**config.mk**
```make
export PLATFORM = ihp-sg13g2
export DESIGN_NAME = vga_timing_gen
export DESIGN_NICKNAME = d
export VERILOG_FILES = /design/src/rtl/vga_timing_gen.sv
export SDC_FILE = /design/constraint.sdc
export NUM_CORES = 1
export LEC_CHECK = 0
export ABC_CLOCK_PERIOD_IN_PS = 1510
export BUFFER_PORTS_ARGS = -buffer_cell sg13g2_buf_4
export CELL_PAD_IN_SITES_DETAIL_PLACEMENT = 0
export CELL_PAD_IN_SITES_GLOBAL_PLACEMENT = 1
export CORE_MARGIN = 20
export CORE_UTILIZATION = 43
export DETAILED_ROUTE_END_ITERATION = 12
export GPL_TIMING_DRIVEN = 1
export PLACE_DENSITY_LB_ADDON = 0.3
export SLEW_MARGIN = 40
export SYNTH_ARGS = -nofsm -noshare
export SYNTH_HDL_FRONTEND = slang
export SYNTH_SLANG_ARGS = --single-unit
```
**constraint.sdc**
```tcl
create_clock -name clk -period 1.51 [get_ports clk]
set_clock_uncertainty 0.05 [all_clocks]
set_input_delay 0.0755 -clock clk [delete_from_list [all_inputs] [get_ports clk]]
set_output_delay 0.0755 -clock clk [all_outputs]
set_load 0.02 [all_outputs]
```
**src/rtl/vga_timing_gen.sv**
```systemverilog
// vga_timing_gen
//   Raster timing and VGA output stage. Free-running horizontal/vertical
//   counters feed a registered decode stage that drives the pattern
//   generator. The decode flags are then delayed by LATENCY cycles so that
//   sync and blank line up with the generator's RGB in a final output
//   register.
//
// Parameters
//   H_ACTIVE/H_FP/H_SYNC/H_BP  horizontal timing, pixels
//   V_ACTIVE/V_FP/V_SYNC/V_BP  vertical timing, lines
//   HS_POL/VS_POL              asserted level of vga_hs / vga_vs
//   LATENCY                    pixel_enable -> valid RGB cycles, legal range 0..4
//   Each total (active+porches+sync) must be <= 1024.
//
// Ports
//   clk                   pixel clock, rising edge
//   rst_n                 asynchronous active-low reset
//   red_in/green_in/blue_in  pixel colour from the pattern generator
//   pixel_enable          high for each active pixel slot
//   x, y                  coordinates of the current slot
//   frame_start           one-cycle pulse on slot (0,0)
//   vga_r/vga_g/vga_b     colour to the DAC, 0 while blanked
//   vga_hs/vga_vs         sync outputs
//   vga_blank_n           high during visible pixels
module vga_timing_gen #(
    parameter int unsigned H_ACTIVE = 640,
    parameter int unsigned H_FP     = 16,
    parameter int unsigned H_SYNC   = 96,
    parameter int unsigned H_BP     = 48,
    parameter int unsigned V_ACTIVE = 480,
    parameter int unsigned V_FP     = 10,
    parameter int unsigned V_SYNC   = 2,
    parameter int unsigned V_BP     = 33,
    parameter bit          HS_POL   = 1'b0,
    parameter bit          VS_POL   = 1'b0,
    parameter int unsigned LATENCY  = 1
) (
    input  logic       clk,
    input  logic       rst_n,
    input  logic [7:0] red_in,
    input  logic [7:0] green_in,
    input  logic [7:0] blue_in,
    output logic       pixel_enable,
    output logic [9:0] x,
    output logic [9:0] y,
    output logic       frame_start,
    output logic [7:0] vga_r,
    output logic [7:0] vga_g,
    output logic [7:0] vga_b,
    output logic       vga_hs,
    output logic       vga_vs,
    output logic       vga_blank_n
);

    localparam int unsigned H_TOTAL = H_ACTIVE + H_FP + H_SYNC + H_BP;
    localparam int unsigned V_TOTAL = V_ACTIVE + V_FP + V_SYNC + V_BP;

    localparam logic [9:0]  H_LAST     = 10'(H_TOTAL - 1);
    localparam logic [9:0]  V_LAST     = 10'(V_TOTAL - 1);

    // Region bounds are compared at 11 bits so an active width of 1024 still works.
    localparam logic [10:0] H_ACT_END  = 11'(H_ACTIVE);
    localparam logic [10:0] H_SYNC_BEG = 11'(H_ACTIVE + H_FP);
    localparam logic [10:0] H_SYNC_END = 11'(H_ACTIVE + H_FP + H_SYNC);
    localparam logic [10:0] V_ACT_END  = 11'(V_ACTIVE);
    localparam logic [10:0] V_SYNC_BEG = 11'(V_ACTIVE + V_FP);
    localparam logic [10:0] V_SYNC_END = 11'(V_ACTIVE + V_FP + V_SYNC);

    // Flag bundle carried down the delay line: {active, hsync, vsync}
    localparam int unsigned F_ACT = 2;
    localparam int unsigned F_HS  = 1;
    localparam int unsigned F_VS  = 0;

    logic [9:0] h_cnt;
    logic [9:0] v_cnt;
    logic       h_act;
    logic       v_act;
    logic       h_syn;
    logic       v_syn;
    logic       hs_flag;
    logic       vs_flag;
    logic [2:0] flags_dec;
    logic [2:0] flags_dly;

    // ------------------------------------------------------------------
    // Raster counters
    // ------------------------------------------------------------------
    always_ff @(posedge clk or negedge rst_n) begin
        if (!rst_n) begin
            h_cnt <= '0;
            v_cnt <= '0;
        end else if (h_cnt == H_LAST) begin
            h_cnt <= '0;
            if (v_cnt == V_LAST) begin
                v_cnt <= '0;
            end else begin
                v_cnt <= v_cnt + 10'd1;
            end
        end else begin
            h_cnt <= h_cnt + 10'd1;
        end
    end

    always_comb begin
        h_act = ({1'b0, h_cnt} < H_ACT_END);
        v_act = ({1'b0, v_cnt} < V_ACT_END);
        h_syn = ({1'b0, h_cnt} >= H_SYNC_BEG) && ({1'b0, h_cnt} < H_SYNC_END);
        v_syn = ({1'b0, v_cnt} >= V_SYNC_BEG) && ({1'b0, v_cnt} < V_SYNC_END);
    end

    // ------------------------------------------------------------------
    // Decode stage: one cycle behind the counters
    // ------------------------------------------------------------------
    always_ff @(posedge clk or negedge rst_n) begin
        if (!rst_n) begin
            pixel_enable <= 1'b0;
            x            <= '0;
            y            <= '0;
            frame_start  <= 1'b0;
            hs_flag      <= 1'b0;
            vs_flag      <= 1'b0;
        end else begin
            pixel_enable <= h_act && v_act;
            x            <= h_cnt;
            y            <= v_cnt;
            frame_start  <= (h_cnt == '0) && (v_cnt == '0);
            hs_flag      <= h_syn;
            vs_flag      <= v_syn;
        end
    end

    assign flags_dec = {pixel_enable, hs_flag, vs_flag};

    // ------------------------------------------------------------------
    // Flag delay line matching the generator's RGB latency
    // ------------------------------------------------------------------
    generate
        if (LATENCY == 0) begin : g_no_delay
            assign flags_dly = flags_dec;
        end else begin : g_delay
            logic [2:0] sr [LATENCY];

            always_ff @(posedge clk or negedge rst_n) begin
                if (!rst_n) begin
                    for (int unsigned i = 0; i < LATENCY; i++) begin
                        sr[i] <= '0;
                    end
                end else begin
                    sr[0] <= flags_dec;
                    for (int unsigned i = 1; i < LATENCY; i++) begin
                        sr[i] <= sr[i-1];
                    end
                end
            end

            assign flags_dly = sr[LATENCY-1];
        end
    endgenerate

    // ------------------------------------------------------------------
    // Output register: colour, sync and blank for the same slot
    // ------------------------------------------------------------------
    always_ff @(posedge clk or negedge rst_n) begin
        if (!rst_n) begin
            vga_r       <= '0;
            vga_g       <= '0;
            vga_b       <= '0;
            vga_blank_n <= 1'b0;
            vga_hs      <= ~HS_POL;
            vga_vs      <= ~VS_POL;
        end else begin
            vga_r       <= flags_dly[F_ACT] ? red_in   : '0;
            vga_g       <= flags_dly[F_ACT] ? green_in : '0;
            vga_b       <= flags_dly[F_ACT] ? blue_in  : '0;
            vga_blank_n <= flags_dly[F_ACT];
            vga_hs      <= flags_dly[F_HS] ? HS_POL : ~HS_POL;
            vga_vs      <= flags_dly[F_VS] ? VS_POL : ~VS_POL;
        end
    end

endmodule

```
==> out/metrics.yaml, run 1 <==
layout_commonest_cell: "buf_4"
layout_common_cells: "buf_4 (75), dfrbpq_1 (74), and2_1 (27)"
post-route-period-util_pct: 87.5
drt-metal2-wl_mm: 5.02
timing.final.ws_setup_ns: 0.189
dr.max_layer_used: "Metal4"
p_leak_nw: 311
die_width_um: 146
dr_wl_metal4_um: 162
fp.dieH_um: 146
cts_htree_levels: 4
critPathCapture: "v_cnt[5]$_DFFE_PN0P_"
hold_viol: 0
synth.distinct_cells: 24
synthFlopType: "dfrbpq_1"
io_buffers: 74
cp_data_arrival_time_ns: 1.47
gr-usage-all-layers_pct: 6.49
clkLatencyLatePin_ns: 0.33
slew_headroom_pct: 88.7
rsz0062_at_grt: "no"
path_class: "reg -> reg"
grt_first_pass_wirelength_mm: 14.8
cts.path.max_buffers: 2
critPathRequiredTime_ns: 1.66
startpoint: "h_cnt[0]$_DFF_PN0_"
avgSynthCellArea_um2: 24.7
violations: "max-fanout violations"
area_growth_pct: 42.0
synthCells: 195
pre_cts_ws_ns: 0.216
routed_wl_mm: 9.62
via_count: 1905
rows: 27
seq_area_frac_synth_pct: 75.3
setup_tns_ns: 0
finalSetupViolCount: 0
fmax_mhz: 757
synth_top_area_share_pct: 75.3
drc: 0
antenna_found_initial: 0
ir_worst_vdd_mv: 6.29
grt_pass1_vias: 2041
ys_ff_latch: 74
total_power_w: 0.00416
status: "finished, violations left"
cp_slowest_cell: "nand3_1"
ant_nets: 0
yosysTopAreaCell: "dfrbpq_1"
regToRegSetupSlack_ns: 0.19
grt_remaining_overflow: 0
min_path_type: "reg -> reg"
wl_per_cell_um: 28.8
ios: 75
grt_max_degree: 17
initial_core_util_pct: 44.7
coreArea_um2: 10800
cts_tree: "done"
ys_warn_count: 1
antenna_cells: 0
worst_path_largest_cell_delay_ns: 0.25
clock-sinks: 74
crit_fanout: 7
dr.pass1.iters: 4
r2r-end: "v_cnt[5]$_DFFE_PN0P_"
fin_nets: 356
place_congestion: 0.559
ff2ff_path_depth: 5
dieArea_um2: 21300
drt_iter0_markers: 109
worstSetupEndpointType: "flop"
reg2reg_from: "h_cnt[0]$_DFF_PN0_"
wl_metal3_mm: 4.44
taps: 0
avgViaCountPerCell: 5.70
dp_hpwl_mm: 6.22
finalMaxSlewViolations: 0
tightest_slew_ns: 0.284
final_layout_size_suffix_gt1_share_pct: 27.8
drv_fanout: 1
synth_nets: 221
postCtsSetupBuffers: 0
path_cells: "and4_2, nand3_1, buf_1, nor3_1, xnor2_1"
cts-root-buf: "buf_4"
period_needed_ns: 1.32
startpoint_type: "flop"
path_clk_slew_ns: 0.03
powerDensity_nw_per_um2: 608
drv_cap: 0
cts_inserted_buffers: 17
synth_area_um2: 4810
yosys-top-cells-area: "dfrbpq_1 (75%), and2_1 (5.1%), nand3_1 (2.6%), xnor2_1 (2.1%), xor2_1 (1.5%)"
-- where the power goes --
part           internal [W]  switching (W)
combinational      0.000110      0.0000742
sequential          0.00263     0.00000767
clock              0.000809       0.000526
-- worst min path at each step --
| stage | startpoint | endpoint | slack, ns | cells after the start |
|---|---|---|---|---|
| detailed placement | hs_flag$_DFF_PN0_ | flags_dly[1]$_DFF_PN0_ | 0.14 | 0 |
| floorplan | blue_in[6] | vga_b[6]$_DFF_PN0_ | 0.11 | 1 |
| finish | flags_dly[1]$_DFF_PN0_ | vga_hs$_DFF_PN1_ | 0.14 | 0 |
| CTS | flags_dly[1]$_DFF_PN0_ | vga_hs$_DFF_PN1_ | 0.14 | 0 |
| global route | hs_flag$_DFF_PN0_ | flags_dly[1]$_DFF_PN0_ | 0.14 | 0 |
| global placement | hs_flag$_DFF_PN0_ | flags_dly[1]$_DFF_PN0_ | 0.14 | 0 |
-- per-stage QoR --
step / std cells / util (%) / instance area, um2 / hold WS, ns
finish: 334 / 63.4 / 6830 / 0.135
detailed placement: 286 / 55.7 / 6000 / 0.135
CTS: 334 / 63.4 / 6830 / 0.142
global route: 334 / 63.4 / 6830 / 0.144
floorplan: 195 / - / 4810 / 0.112
global placement: 286 / 55.7 / 6000 / 0.135
-- logic make-up (layout without fill, tap and decap cells) --
family	Yosys count	after routing	synth area share, %
compound gates	13	13	2.64
xor+xnor	12	12	3.62
buf+inv	15	154	2.15
flops	74	74	75.3
simple gates	81	81	16.3
-- layer usage --
metal,vias up,track usage (%)
Metal5,-,0
Metal4,0,0
Metal3,25,10.4
Metal2,880,16.3
Metal1,1000,-
-- state kept, by name, summed over array words and instances, names as in the netlist --
register and count:
vs_flag 1, vga_b 8, frame_start 1, vga_vs 1, pixel_enable 1, h_cnt 10
vga_blank_n 1, vga_g 8, x 10, v_cnt 10, vga_hs 1, hs_flag 1
y 10, flags_dly 3, vga_r 8
-- worst max-delay path: cells and delay by family, from the launching register on --
kind / cells / cell delay [ns]
buffers and inverters: 1 / 0.17
AND/OR/NAND/NOR: 3 / 0.62
flip-flops: 1 / 0.24
XOR/XNOR: 1 / 0.12
-- cell type report --
cell class / instances / area (um2)
repair buffers: 122 / 1650
clock buffers: 17 / 392
multi-input cells: 106 / 1090
clock inverters: 6 / 32.7
fillers: 493 / 3940
flip-flops and latches: 74 / 3630
inverters: 9 / 49.0
-- synthesized netlist by cell type (5+ instances only) --
master / instances
nand3_1: 14
xnor2_1: 7
nor2_1: 5
inv_1: 9
nand2_1: 5
xor2_1: 5
and2_1: 27
nor3_1: 7
and3_1: 5
nor4_1: 6
o21ai_1: 7
dfrbpq_1: 74
nand4_1: 5
-- what timing repair did --
item,in CTS,in global routing
hold endpoints to repair,28,0
hold buffers,25,0
resized for setup,0,0
Note: power is estimated with default switching activity, not from simulation.
==> run 2, diff against run 1 <==
==> constraint.sdc (replaced) <==
create_clock -name clk -period 1.51 [get_ports clk]
set_clock_uncertainty 0.05 [all_clocks]
set_input_delay 0.151 -clock clk [delete_from_list [all_inputs] [get_ports clk]]
set_output_delay 0.151 -clock clk [all_outputs]
set_load 0.02 [all_outputs]
==> run 2 against run 1 <==
The flow still finishes with violations (max-fanout violations). Sequential power is essentially flat. Register-to-register slack is essentially flat. Final cell count unchanged. Hold slack better by 0.0070 ns. Global-route usage down 0.31 points. Worst setup slack better by 0.0061 ns. First-iteration DRC count fell by 25%. Fmax grew 0.46%. Critical path depth stayed put. Die area did not move. Clock-buffer cell count stayed put. Largest cell class unchanged.
==> out/metrics.yaml, run 2 (synthesis gave the netlist of run 1 again) <==
min_path_type: "reg -> reg"
slew_headroom_pct: 88.1
total_power_w: 0.00414
cts_htree_levels: 4
period_needed_ns: 1.31
fin_nets: 356
place_congestion: 0.558
rows: 27
seqPwrFrac_pct: 63.7
drt_iter0_markers: 82
finalSetupViolCount: 0
path_class: "reg -> reg"
clkLatencyLatePin_ns: 0.33
min_path_cells: 0
regArea_um2: 3630
reg2reg_from: "h_cnt[0]$_DFF_PN0_"
path_clk_slew_ns: 0.03
ff2ff_path_depth: 5
utilization_pct: 63.4
cp_slowest_cell: "dfrbpq_1"
finalMaxSlewViolations: 0
pwr-share-clk_pct: 31.9
antenna_cells: 0
path_cells: "and4_2, nand3_1, buf_1, nor3_1, xnor2_1"
powerDensity_nw_per_um2: 605
post-route-period-util_pct: 87.0
dp_hpwl_mm: 6.12
hold_path_end: "vga_hs$_DFF_PN1_"
dr.pass1.iters: 3
coreArea_um2: 10800
cts_resized: 0
layout_common_cells: "buf_4 (75), dfrbpq_1 (74), and2_1 (27)"
grt_remaining_overflow: 0
final_layout_size_suffix_gt1_share_pct: 28.1
fmax_mhz: 761
hp-start: "flags_dly[1]$_DFF_PN0_"
clock-sinks: 74
worstSetupEndpointType: "flop"
via_count: 1857
pwr-share-comb_pct: 4.4
regToRegSetupSlack_ns: 0.20
cts_inserted_buffers: 17
wl_per_cell_um: 27.4
area_growth_pct: 42.0
critPathRequiredTime_ns: 1.66
avgViaCountPerCell: 5.56
r2r-end: "v_cnt[5]$_DFFE_PN0P_"
ir_worst_vdd_mv: 3.30
intPower_w: 0.00355
fin_area_um2: 6840
initial_core_util_pct: 44.7
cts_tree: "done"
cts-root-buf: "buf_4"
grt_max_degree: 17
worst_path_largest_cell_delay_ns: 0.24
dieArea_um2: 21300
violations: "max-fanout violations"
ios: 75
multi_input_area_um2: 1090
status: "finished, violations left"
p_leak_nw: 310
setup_tns_ns: 0
switching_power_w: 0.000588
crit_fanout: 7
fp.dieH_um: 146
routed_wl_mm: 9.14
grt_pass1_vias: 2079
drv_cap: 0
taps: 0
hold-worst-slack_ns: 0.142
n_fill_cell: 487
grt_first_pass_wirelength_mm: 14.3
cp_data_arrival_time_ns: 1.47
cts.path.max_buffers: 2
drc: 0
rsz0062_at_grt: "no"
place_area_um2: 6000
hold_viol: 0
die_width_um: 146
drv_fanout: 1
startpoint_type: "flop"
tightest_slew_ns: 0.297
ant_nets: 0
power_switching_share_pct: 14.2
io_buffers: 74
gr-usage-all-layers_pct: 6.18
antenna_found_initial: 0
layout_commonest_cell: "buf_4"
-- run 2: worst max-delay path by stage --
stage | from | to | slack [ns]
final | h_cnt[0]$_DFF_PN0_ | v_cnt[5]$_DFFE_PN0P_ | 0.20
after global routing | h_cnt[0]$_DFF_PN0_ | v_cnt[5]$_DFFE_PN0P_ | 0.12
after CTS | h_cnt[0]$_DFF_PN0_ | v_cnt[5]$_DFFE_PN0P_ | 0.20
after detailed placement | h_cnt[0]$_DFF_PN0_ | v_cnt[5]$_DFFE_PN0P_ | 0.22
after global placement | h_cnt[0]$_DFF_PN0_ | v_cnt[5]$_DFFE_PN0P_ | 0.24
after floorplan | h_cnt[0]$_DFF_PN0_ | v_cnt[7]$_DFFE_PN0P_ | 0.42
-- run 2: what timing repair did --
| action | CTS | global route |
|---|---|---|
| hold buffers | 25 | 0 |
| hold endpoints to repair | 28 | 0 |
| setup buffers | 0 | 0 |
-- run 2: layout make-up --
cell class | count | share of cell area, %
timing repair buffer | 122 | 24.2
sequential | 74 | 53.0
clock buffer | 17 | 5.73
inverter | 9 | 0.717
clock inverter | 6 | 0.478
multi-input combinational | 106 | 15.9
-- run 2: layer usage --
metal | wire [um] | share of wire, % | GRT usage, % | up-vias
Metal1 | - | - | - | 1007
Metal2 | 4680 | 51 | 14.5 | 842
Metal3 | 4380 | 48 | 10.6 | 8
Metal4 | 75 | 0.82 | 0.108 | 0
Metal5 | 0 | 0 | 0 | -
-- run 2: stage by stage --
step           std cells  setup WS [ns]
6_report             334          0.196
5_1_grt              334          0.120
4_1_cts              334          0.197
3_5_place_dp         286          0.216
3_3_place_gp         286          0.242
2_1_floorplan        195          0.425
-- run 2: power groups by stage --
| stage | clock network [W] | registers (W) | logic, W |
|---|---|---|---|
| 3_3_place_gp | 0 | 0.00266 | 0.000137 |
| 5_1_grt | 0.00142 | 0.00264 | 0.000194 |
| 4_1_cts | 0.00134 | 0.00264 | 0.000180 |
| 3_5_place_dp | 0 | 0.00266 | 0.000138 |
| 6_report | 0.00132 | 0.00264 | 0.000183 |
| 2_1_floorplan | 0 | 0.00268 | 0.0000126 |
-- run 2: worst max-delay path: cells and delay by family, from the launching register on --
kind	cells	cell delay, ns
flip-flops	1	0.24
buffers and inverters	1	0.17
AND/OR/NAND/NOR	3	0.61
XOR/XNOR	1	0.12
